--- config.mk ---
export PLATFORM = asap7
export DESIGN_NAME = serial_adder
export DESIGN_NICKNAME = d
export VERILOG_FILES = /design/src/rtl/serial_adder.sv
export SDC_FILE = /design/constraint.sdc
export NUM_CORES = 1
export LEC_CHECK = 0
export BUFFER_PORTS_ARGS = -buffer_cell BUFx3_ASAP7_75t_R
export CAP_MARGIN = 20
export CORE_MARGIN = 1
export CORE_UTILIZATION = 55
export CORNER = WC
export DETAILED_ROUTE_END_ITERATION = 7
export GPL_TIMING_DRIVEN = 0
export PLACE_DENSITY = 0.88
export SYNTH_ARGS = -nofsm -noshare
export SYNTH_HDL_FRONTEND = slang
export SYNTH_SLANG_ARGS = --single-unit
--- constraint.sdc ---
# times in ps, capacitances in fF
create_clock -name clk -period 580 [get_ports clk]
set_clock_uncertainty 10 [all_clocks]
set_input_delay 87 -clock clk [delete_from_list [all_inputs] [get_ports clk]]
set_output_delay 87 -clock clk [all_outputs]
set_load 5 [all_outputs]
--- src/rtl/serial_adder.sv ---
// Bit-serial A+B+cin through one full-adder cell; result WIDTH cycles after the accepting edge.
// No backpressure: start is taken only when not computing; sum/cout hold until the next completion.
module serial_adder #(
    parameter int WIDTH = 4
) (
    input  logic             clk,
    input  logic             rst,
    input  logic             start,
    input  logic [WIDTH-1:0] a,
    input  logic [WIDTH-1:0] b,
    input  logic             cin,
    output logic             busy,
    output logic             done,
    output logic [WIDTH-1:0] sum,
    output logic             cout
);

    localparam int CW = $clog2(WIDTH) + 1;
    localparam logic [CW-1:0] LAST = CW'(WIDTH - 1);

    typedef enum logic [1:0] {
        IDLE = 2'd0,
        RUN  = 2'd1,
        DONE = 2'd2
    } state_t;

    state_t           state_q, state_d;
    logic [WIDTH-1:0] a_sh_q, a_sh_d;
    logic [WIDTH-1:0] b_sh_q, b_sh_d;
    logic [WIDTH-1:0] sum_sh_q, sum_sh_d;
    logic             carry_q, carry_d;
    logic [CW-1:0]    cnt_q, cnt_d;
    logic [WIDTH-1:0] sum_q, sum_d;
    logic             cout_q, cout_d;

    logic             fa_s;
    logic             fa_c;
    logic [WIDTH-1:0] sum_sh_next;

    assign fa_s        = a_sh_q[0] ^ b_sh_q[0] ^ carry_q;
    assign fa_c        = (a_sh_q[0] & b_sh_q[0]) | (carry_q & (a_sh_q[0] ^ b_sh_q[0]));
    // Written as shifts so WIDTH=1 needs no special slice.
    assign sum_sh_next = (sum_sh_q >> 1) | (WIDTH'(fa_s) << (WIDTH - 1));

    always_comb begin
        state_d  = state_q;
        a_sh_d   = a_sh_q;
        b_sh_d   = b_sh_q;
        sum_sh_d = sum_sh_q;
        carry_d  = carry_q;
        cnt_d    = cnt_q;
        sum_d    = sum_q;
        cout_d   = cout_q;
        case (state_q)
            // The strobe cycle also takes a new request, giving one op per WIDTH+1 cycles.
            IDLE, DONE: begin
                state_d = IDLE;
                if (start) begin
                    a_sh_d   = a;
                    b_sh_d   = b;
                    carry_d  = cin;
                    sum_sh_d = '0;
                    cnt_d    = '0;
                    state_d  = RUN;
                end
            end
            RUN: begin
                a_sh_d   = a_sh_q >> 1;
                b_sh_d   = b_sh_q >> 1;
                sum_sh_d = sum_sh_next;
                carry_d  = fa_c;
                cnt_d    = cnt_q + CW'(1);
                if (cnt_q == LAST) begin
                    sum_d   = sum_sh_next;
                    cout_d  = fa_c;
                    state_d = DONE;
                end
            end
            default: state_d = IDLE;
        endcase
    end

    always_ff @(posedge clk) begin
        if (rst) begin
            state_q  <= IDLE;
            a_sh_q   <= '0;
            b_sh_q   <= '0;
            sum_sh_q <= '0;
            carry_q  <= 1'b0;
            cnt_q    <= '0;
            sum_q    <= '0;
            cout_q   <= 1'b0;
        end else begin
            state_q  <= state_d;
            a_sh_q   <= a_sh_d;
            b_sh_q   <= b_sh_d;
            sum_sh_q <= sum_sh_d;
            carry_q  <= carry_d;
            cnt_q    <= cnt_d;
            sum_q    <= sum_d;
            cout_q   <= cout_d;
        end
    end

    assign busy = (state_q == RUN);
    assign done = (state_q == DONE);
    assign sum  = sum_q;
    assign cout = cout_q;

endmodule

# Yosys cells after proc, flatten, opt, wreduce, memory -nomap -nowiden
# Cells that the tools add are included.
totals:
  ff_bits: 23
  word_cells: 38
  inputBits: 12
  output_inout_bits: 7
op_classes:
  n_bitwise: 6
  eq_ne: 5
  addsub: 1
  reduce_logical: 5
  mux: 13
ops:
  columns: ["op", "n"]
  rows:
  - ["4-bit one-hot mux with 2 select lines", 3]
  - ["4-bit 2-to-1 mux", 3]
  - ["3-bit one-hot mux with 2 select lines", 1]
  - ["3-bit by 4-bit bitwise OR with 4-bit output", 1]
  - ["2-bit one-hot mux with 2 select lines", 1]
  - ["2-bit AND reduction", 2]
  - ["3-bit by 1-bit adder with 3-bit output, second input constant", 1]
  - ["3-bit by 2-bit equality test with 1-bit output, second input constant", 1]
  - ["3-bit 2-to-1 mux", 1]
  - ["1-bit bitwise AND", 2]
  - ["2-bit by 1-bit equality test with 1-bit output, second input constant", 1]
  - ["2-bit equality test, second input constant", 1]
  - ["2-bit zero test", 1]
  - ["1-bit 2-to-1 mux", 2]
  - ["2-bit 2-to-1 mux", 1]
  - ["2-bit by 1-bit != test with 1-bit output, second input constant", 1]
  - ["2-bit != test, second input constant", 1]
  - ["1-bit one-hot mux with 2 select lines", 1]
  - ["2-bit nonzero test", 1]
  - ["2-bit OR reduction", 1]
  - ["1-bit bitwise XOR", 2]
  - ["1-bit bitwise OR", 1]

# Longest topological paths before layout
# Gate-level depths: netlist of the first run.
logic_depth:
  depth_word: 4
  ltp_mapped: 5
  ltp_nobuf: 5

# Worst setup path after synthesis of the first run
# No wires, ideal clock.
synth_path:
  path_kind: "reg2out"
  start: "reg state_q[0]"
  end: "out busy"
  path_slack_ps: 236.2
  required_ps: 483.0
  path_buffers: 1
  path_stages_with_launch: 4
  arrival_ps: 246.8
  cell_sequence: "DFFHQNx1 > INVx1 > BUFx2 > AND2x2"
synth_between:
  elab_chain_cells: 1
synth_lines:
  columns: ["item", "line", "rtl"]
  rows:
  - ["start: declaration", "27", "state_t state_q, state_d;"]
  - ["start signal: assignment", "94", "state_q <= state_d;"]
  - ["2-bit by 1-bit equality test with 1-bit output", "105", "assign busy = (state_q == RUN);"]
  - ["end: declaration", "12", "output logic busy,"]
# Every way passes these cells.

# Worst setup path in the final report of the first run
# Same ends and word-level chain as after synthesis.

==> results.md, run 1 <==
- Run status: completed
- Number of placement rows: 19
- Number of max-slew violations in the final report: 0
- Cell with the most instances after synthesis: INVx1
- Total number of vias: 1208
- Initial standard-cell utilization of the core: 0.580
- Placer Congestion: 0.484
- Floorplan die area: 54.4 sq um
- Floorplan die height: 7.38 um
- Nets@finish: 156
- Number of DRC violations after detailed-routing iteration 0: 34
- CP arrival: 384 ps
- Data required time of the worst path: 483 ps
- Sum of negative setup slack: 0 ps
- Detailed-route DRC error count: 0
- Path class of the lowest-slack min-delay path: primary input to register
- Leak Pwr: 246 nW
- Number of buffer and inverter instances along the worst setup path: 3
- Number of buffers inserted by post-CTS setup repair: 0
- Cells taking the most area after synthesis: DFFHQNx1, OA211x2, OA21x2
- Power density over cell area: 3530 mW/mm^2
- Slowest library cell on the worst path: DFFHQNx1
- Mean post-synth cell area: 0.131 sq um
- Async set-reset flop share out of synthesis: 0
- CP startpoint kind: register
- Die X-Extent: 7.38 um
- Number of buffers inserted by hold repair at cts: 0
- Maximum clock frequency: 2080 MHz
- Register Area: 6.42 sq um
- Clock-pin slew on the worst setup and hold paths: 57 ps
- Source of the worst register-to-register timing path: state_q[0]
- # setup viols final: 0
- Ratio of cells with drive above 1 in the final layout: 0.451
- Post-layout min period: 481 ps
- Area occupied by multi-input gates: 7.44 sq um
- RSZ-0062 raised after global routing: false
- Crit. End Element: output pin
- Cell count after synthesis: 121
- Final hold viol count: 0
- CTS tree: built
- Leading area contributor after synthesis: DFFHQNx1
- Fill cell total of the finished layout: 159
- Drt total wl: 293 um
- First-pass GRT wire length: 503 um
- Sequential-to-total area share from yosys stat: 0.403
- Total global routing overflow: 0
- Post-route cell area: 18.8 sq um
- Max_slew headroom: 0.706
- Area post-placement: 18.5 sq um
- Slew @ Worst Pin: 94.1 ps
- Share of the synthesized area in the top cell type: 0.403
- Type of the worst setup path: register to output pin
- Library cells used by synthesis: 22
- Top cells by instance count after synthesis: INVx1, DFFHQNx1, OA21x2
- Maximum VDD drop: 1.59 mV
- Main synth FF type: DFFHQNx1
- Quantity of I/O buffers inserted on ports: 17
- Number of I/O pins: 19
- Drt pass-1 iters: 6
- Antenna violation net count after detailed routing: 0
- Maximum fanout along the worst path: 10
- Count of yosys warnings during synthesis: 1
- Detail Route M4 WL: 28 um
- Maximum number of pins on one net before global-route repair: 13
- Total routing usage reported by global routing: 0.0744
- Critical path startpoint: state_q[0]
- Maximum buffer depth of the clock tree: 2
- Area growth from synthesis to layout: 18.4%
- Total of flip-flops plus latches after synthesis: 22
- Cell Chain, Critical Path: INVx1 > BUFx2 > AND2x2 > BUFx3
- Routed length per instance: 1.63 um
- H-tree level count: 1
- Post-synthesis instance area: 15.9 sq um
- M3 routed WL: 150 um
- Via count of the first global-routing pass: 1217
- Routed length on M2: 103 um
- Origin of the worst min-delay path: rst
- CP max stage delay: 111 ps
- Nets in the synthesized netlist: 134
- Number of clock buffers inserted by TritonCTS: 3
- Period utilization: 0.829
- Count of inserted antenna diode cells: 0
- Hpwl dp: 217 um
- Top Family by Delay on Critical Path: buffers and inverters
- Buffer cell driving the clock tree root: BUFx2
- DR vias/cell: 6.71
- Number of gates resized after CTS: 0
- Core Region: 27.4 sq um
- Total of max-cap violations: 0
- Clock latency reported for the late side of the worst-skew pair: 72 ps
- Clock sink count: 22
## state kept, by name, indices dropped and copies added (netlist names)
name      cells
cnt_q         3
cout          1
a_sh_q        4
carry_q       1
b_sh_q        4
sum_sh_q      3
state_q       2
sum           4
## path summary, 6_finish.rpt
path               endpoint  slack (ps)  cells after the start
setup / recovery       busy          99                      4
hold / removal     cnt_q[2]          34                      2
setup reg to reg  a_sh_q[0]         236                      4
hold reg to reg    cnt_q[1]          74                      1
## per-stage QoR
step | cells | hold WS (ps) | setup WS [ps] | util | total power, mW
floorplan | 121 | 71.7 | 236 | - | 0.0479
global placement | 176 | 74.7 | 191 | 0.675 | 0.0504
detailed placement | 176 | 76.0 | 188 | 0.675 | 0.0506
CTS | 180 | 32.8 | 94.4 | 0.687 | 0.0669
global route | 180 | 29.0 | 79.2 | 0.687 | 0.0686
finish | 180 | 34.0 | 99.1 | 0.687 | 0.0665
## report_power, final
group          internal (mW)  switching [mW]
logic                0.00563         0.00558
registers             0.0370        0.000734
clock network        0.00662          0.0107
## area by class of cell
| class | instances | share of cell area |
|---|---|---|
| inverters | 24 | 0.0580 |
| clock buffers | 4 | 0.0178 |
| flip-flops and latches | 22 | 0.341 |
| repair buffers | 17 | 0.0789 |
| multi-input cells | 64 | 0.395 |
| well taps | 38 | 0.0588 |
| plain buffers | 11 | 0.0511 |
## kinds of logic after synthesis
logic type                 after synthesis  share of synthesized area
buffers and inverters                   35                      0.129
adders and majority gates                1                     0.0128
AOI/OAI and AO/OA                       44                      0.339
DFF                                     22                      0.403
and+or+nand+nor                         19                      0.115
## placed cells by master (no fill, tap or decap), drive strengths merged
cell type  count
OR5            1
NOR2           2
FA             1
AND3           6
DFFHQN        22
OA211         13
INV           24
AOI21          1
AO21           1
NAND2          1
OAI22          1
BUF           32
AND5           5
AND2           3
AO32           7
AO31           1
OA21          14
AOI211         6
OR3            1
## per-layer routing
metal / part of all wire / global-route usage / up-vias
M4: 0.096 / 0.0239 / 16
M5: 0.038 / 0.0294 / 0
M2: 0.35 / 0.148 / 634
M1: - / - / 471
M6: 0 / 0 / 0
M7: 0 / 0 / -
M3: 0.51 / 0.160 / 87
Note: power is estimated with default switching activity, not from simulation.
==> inputs of run 2 (changes only) <==
ABC_AREA = 1   (was unset)
CORE_UTILIZATION = 50   (was 55)
PLACE_DENSITY = 0.85   (was 0.88)
clock period = 437 ps   (was 580 ps; I/O delays follow)
==> results.md, run 2 <==
- Cell Chain, Critical Path: NOR2x2 > BUFx4f > BUFx3
- M3 routed WL: 132 um
- Floorplan die height: 7.71 um
- Count of yosys warnings during synthesis: 1
- Top cells by instance count after synthesis: DFFHQNx1, NAND2x1, INVx1
- # setup viols final: 0
- Cell count after synthesis: 125
- Top Family by Delay on Critical Path: flip-flops
- CP max stage delay: 116 ps
- Data required time of the worst path: 361 ps
- Total routing usage reported by global routing: 0.0595
- Area occupied by multi-input gates: 8.37 sq um
- Number of placement rows: 20
- Sequential-to-total area share from yosys stat: 0.394
- H-tree level count: 1
- Number of DRC violations after detailed-routing iteration 0: 29
- Count of inserted antenna diode cells: 0
- Number of max-slew violations in the final report: 0
- Drt pass-1 iters: 2
- Drt total wl: 260 um
- Number of buffers inserted by hold repair at cts: 0
- Total global routing overflow: 0
- Initial standard-cell utilization of the core: 0.532
- Share of the synthesized area in the top cell type: 0.394
- Number of I/O pins: 19
- DR vias/cell: 5.61
- CP arrival: 323 ps
- Async set-reset flop share out of synthesis: 0
- Total of flip-flops plus latches after synthesis: 22
- Routed length on M2: 99 um
- Period utilization: 0.911
- Maximum buffer depth of the clock tree: 2
- Slowest library cell on the worst path: DFFHQNx1
- Antenna violation net count after detailed routing: 0
- Library cells used by synthesis: 20
- Nets@finish: 166
- Type of the worst setup path: register to output pin
- RSZ-0062 raised after global routing: false
- Buffer cell driving the clock tree root: BUFx2
- Quantity of I/O buffers inserted on ports: 17
- Clock-pin slew on the worst setup and hold paths: 60 ps
- Leading area contributor after synthesis: DFFHQNx1
- Clock latency reported for the late side of the worst-skew pair: 71 ps
- Maximum clock frequency: 2510 MHz
- Power density over cell area: 4720 mW/mm^2
- Number of clock buffers inserted by TritonCTS: 3
- Nets in the synthesized netlist: 138
- Ratio of cells with drive above 1 in the final layout: 0.263
- Final hold viol count: 0
- Mean post-synth cell area: 0.130 sq um
- Area post-placement: 18.9 sq um
- Worst setup slack after placement: 77.2 ps
- CP startpoint kind: register
- Fin worst setup slack: 38.7 ps
- Non-filler cells in the finished layout: 192
- Leak Pwr: 223 nW
- Floorplan die area: 59.4 sq um
- Area growth from synthesis to layout: 21.2%
- Total of max-cap violations: 0
- Maximum fanout along the worst path: 10
- Number of placed instances, taps included: 182
- Detailed-route DRC error count: 0
- Register Area: 6.42 sq um
- Clock sink count: 22
- Run status: completed
- Sum of negative setup slack: 0 ps
- Number of buffer and inverter instances along the worst setup path: 2
- Core Region: 30.6 sq um
- Path class of the lowest-slack min-delay path: primary input to register
- Maximum VDD drop: 2.57 mV
- Most frequent cells in the layout: NAND2x1, DFFHQNx1, INVx1
- Die X-Extent: 7.71 um
- Max_slew headroom: 0.566
- First-pass GRT wire length: 457 um
- Post-synthesis instance area: 16.3 sq um
- Cells taking the most area after synthesis: DFFHQNx1, AOI21x1, NAND2x1
- Maximum number of pins on one net before global-route repair: 13
- Post-route cell area: 19.7 sq um
- CTS tree: built
- Post-layout min period: 398 ps
- Slew @ Worst Pin: 139 ps
- Via count of the first global-routing pass: 1061
- Main synth FF type: DFFHQNx1
- Fill cell total of the finished layout: 179
- Crit. End Element: output pin
- Detail Route M4 WL: 21 um
- Total number of vias: 1078
- Routed length per instance: 1.35 um
- Placer Congestion: 0.471
- Hpwl dp: 196 um
- Worst-case hold slack: 3.16 ps
-- run 2: path summary, 6_finish.rpt --
check,start,to,slack (ps),cells past startpoint
setup / recovery,state_q[0],busy,39,3
hold reg to reg,sum[0],sum[0],82,3
setup reg to reg,state_q[0],b_sh_q[3],82,6
hold / removal,a[0],a_sh_q[0],3,3
-- run 2: worst register-to-register path, stage by stage (launching register included) --
cell and delay [ps]:
DFFHQNx1 115, NOR2x2 40, BUFx2 48, NOR2x2 36, BUFx6f 46, NAND2x1 20, AOI21x1 18
-- run 2: area by class of cell --
class | instances | area share
inverters | 22 | 0.0495
multi-input cells | 75 | 0.424
plain buffers | 6 | 0.0281
repair buffers | 23 | 0.0975
clock buffers | 4 | 0.0170
well taps | 40 | 0.0591
flip-flops and latches | 22 | 0.325
-- run 2: stage by stage --
| stage | power (mW) | utilization |
|---|---|---|
| final | 0.0933 | 0.645 |
| after detailed placement | 0.0712 | 0.619 |
| after global placement | 0.0709 | 0.619 |
| after global routing | 0.0956 | 0.645 |
| after CTS | 0.0926 | 0.633 |
| after floorplan | 0.0673 | - |
-- run 2: cell families after synthesis --
kind of cell,count (synthesis),share of synthesized area
AND/OR/NAND/NOR,39,0.239
AO/OA/AOI/OAI,34,0.252
buffers and inverters,28,0.0922
flip-flops,22,0.394
XOR/XNOR,1,0.00985
adder cells (fa/ha/maj),1,0.0125
-- run 2: report_power, final --
group / switching, mW / total, mW / internal, mW
combinational: 0.0118 / 0.0195 / 0.00752
sequential: 0.00129 / 0.0507 / 0.0493
clock: 0.0143 / 0.0231 / 0.00879
-- run 2: layer usage --
| metal | GRT usage | part of all wire |
|---|---|---|
| M5 | 0.0165 | 0.023 |
| M6 | 0 | 0 |
| M3 | 0.127 | 0.51 |
| M7 | 0 | 0 |
| M4 | 0.0196 | 0.081 |
| M2 | 0.124 | 0.38 |
-- run 2: what timing repair did --
action / 4_1_cts / 5_1_grt
resized for setup: 1 / 0
hold endpoints to repair: 0 / 0
setup buffers: 1 / 5
pin swaps: 0 / 1
endpoints found under the setup margin: 1 / 1
==> inputs of run 3 (changes only) <==
CELL_PAD_IN_SITES_DETAIL_PLACEMENT = 1   (was unset)
CELL_PAD_IN_SITES_GLOBAL_PLACEMENT = 2   (was unset)
CORE_UTILIZATION = 33   (was 50)
SETUP_SLACK_MARGIN = 50.0   (was unset)
==> results.md, run 3 (synthesis results as in run 2) <==
- Hpwl dp: 212 um
- Routed length on M2: 126 um
- CP arrival: 297 ps
- Number of buffer and inverter instances along the worst setup path: 3
- Total global routing overflow: 0
- Maximum VDD drop: 0.897 mV
- Pwr Total: 0.0945 mW
- Type of the worst setup path: register to output pin
- Top Family by Delay on Critical Path: buffers and inverters
- Routed length per instance: 1.46 um
- Clock-pin slew on the worst setup and hold paths: 62 ps
- Number of placement rows: 25
- Crit. End Element: output pin
- Number of clock buffers inserted by TritonCTS: 3
- Final hold viol count: 0
- H-tree level count: 1
- Slowest library cell on the worst path: DFFHQNx1
- Max Used Layer: M5
- Die X-Extent: 9.03 um
- Via count of the first global-routing pass: 1133
- Maximum fanout along the worst path: 10
- Count of inserted antenna diode cells: 0
- Core Region: 47.0 sq um
- Clock sink count: 22
- Slew @ Worst Pin: 134 ps
- Cell Chain, Critical Path: INVx2 > NOR2x2 > BUFx6f > BUFx3
- Path class of the lowest-slack min-delay path: primary input to register
- Period utilization: 0.851
- CP max stage delay: 99 ps
- Total of max-cap violations: 0
- Area growth from synthesis to layout: 24.5%
- Number of max-slew violations in the final report: 0
- Maximum number of pins on one net before global-route repair: 13
- Power density over cell area: 4660 mW/mm^2
- Initial standard-cell utilization of the core: 0.346
- Fin worst setup slack: 64.9 ps
- Reg-to-reg endpoint: b_sh_q[2]
- Floorplan die height: 9.03 um
- Source of the worst register-to-register timing path: state_q[1]
- # setup viols final: 0
- CP startpoint kind: register
- Placer Congestion: 0.477
- Sum of negative setup slack: 0 ps
- Post-layout min period: 372 ps
- Total number of vias: 1080
- Detailed-route DRC error count: 0
- Most frequent cells in the layout: NAND2x1, DFFHQNx1, INVx1
- Reg2reg setup slack: 68 ps
- Maximum buffer depth of the clock tree: 2
- Origin of the worst min-delay path: a[3]
- Antenna violation net count after detailed routing: 0
- Quantity of I/O buffers inserted on ports: 17
- Leak Pwr: 226 nW
- DR vias/cell: 5.27
- Worst setup slack after placement: 74.8 ps
- Total routing usage reported by global routing: 0.0517
- Clock latency reported for the late side of the worst-skew pair: 73 ps
- M3 routed WL: 148 um
- First-pass GRT wire length: 502 um
- Drt total wl: 300 um
- Drt pass-1 iters: 2
- Run status: completed
- Maximum clock frequency: 2690 MHz
- Buffer cell driving the clock tree root: BUFx2
- Worst-case hold slack: 6.97 ps
- Nets@finish: 169
- Detail Route M4 WL: 15 um
- Fill cell total of the finished layout: 311
- Critical path startpoint: state_q[1]
- Data required time of the worst path: 361 ps
- CTS tree: built
- Number of DRC violations after detailed-routing iteration 0: 15
- Number of I/O pins: 19
- Final core utilization: 0.431
- Number of stages on the worst hold path: 3
- Max_slew headroom: 0.582
- Count of cells along the worst register-to-register path: 7
- RSZ-0062 raised after global routing: false
- Capture endpoint of the worst hold path: a_sh_q[3]
- Floorplan die area: 81.5 sq um
- Ratio of cells with drive above 1 in the final layout: 0.277
## run 3: cell types whose count changed in the layout (fill, tap and decap cells not counted), sizes merged
cell and change:
BUF +3
## run 3: how the worst max path moves through the flow
| stage | end | slack (ps) | depth (start not counted) |
|---|---|---|---|
| global placement | busy | 76 | 4 |
| floorplan | a_sh_q[0] | 122 | 6 |
| global route | b_sh_q[2] | 50 | 7 |
| CTS | busy | 56 | 4 |
| detailed placement | busy | 75 | 4 |
| finish | busy | 65 | 4 |
## run 3: worst min-delay path, cell delays in order
cell and delay, ps:
BUFx3 22, NAND2x1 17, AOI21x1 15
## run 3: repair_timing
| item | 4_1_cts | 5_1_grt |
|---|---|---|
| pin swaps | 1 | 0 |
| setup buffers | 3 | 0 |
| gates resized for setup | 1 | 1 |
| hold buffers | 6 | 0 |
| hold endpoints to repair | 6 | 0 |
| setup endpoints to repair | 1 | 1 |
## run 3: report_power, final
group | internal, mW | switching, mW
combinational | 0.00774 | 0.0121
clock | 0.00879 | 0.0151
sequential | 0.0493 | 0.00118
total | 0.0659 | 0.0284
## run 3: layer usage
| metal | global-route usage | vias up |
|---|---|---|
| M4 | 0.0177 | 9 |
| M2 | 0.102 | 591 |
| M5 | 0.0213 | 0 |
| M3 | 0.110 | 28 |
| M6 | 0 | 0 |
| M7 | 0 | - |
| M1 | - | 452 |
## run 3: layout make-up
cell class | instances | area, sq um | area share
clock buffers | 4 | 0.335 | 0.0165
repair buffers | 26 | 2.14 | 0.106
multi-input cells | 75 | 8.37 | 0.413
inverters | 22 | 0.977 | 0.0482
plain buffers | 6 | 0.583 | 0.0288
well taps | 50 | 1.46 | 0.0719
flip-flops and latches | 22 | 6.42 | 0.316
## run 3: through the flow
step,cell area [sq um],std cells
after CTS,20.3,205
after detailed placement,19.2,192
after global placement,19.2,192
after floorplan,16.3,125
after global routing,20.3,205
final,20.3,205
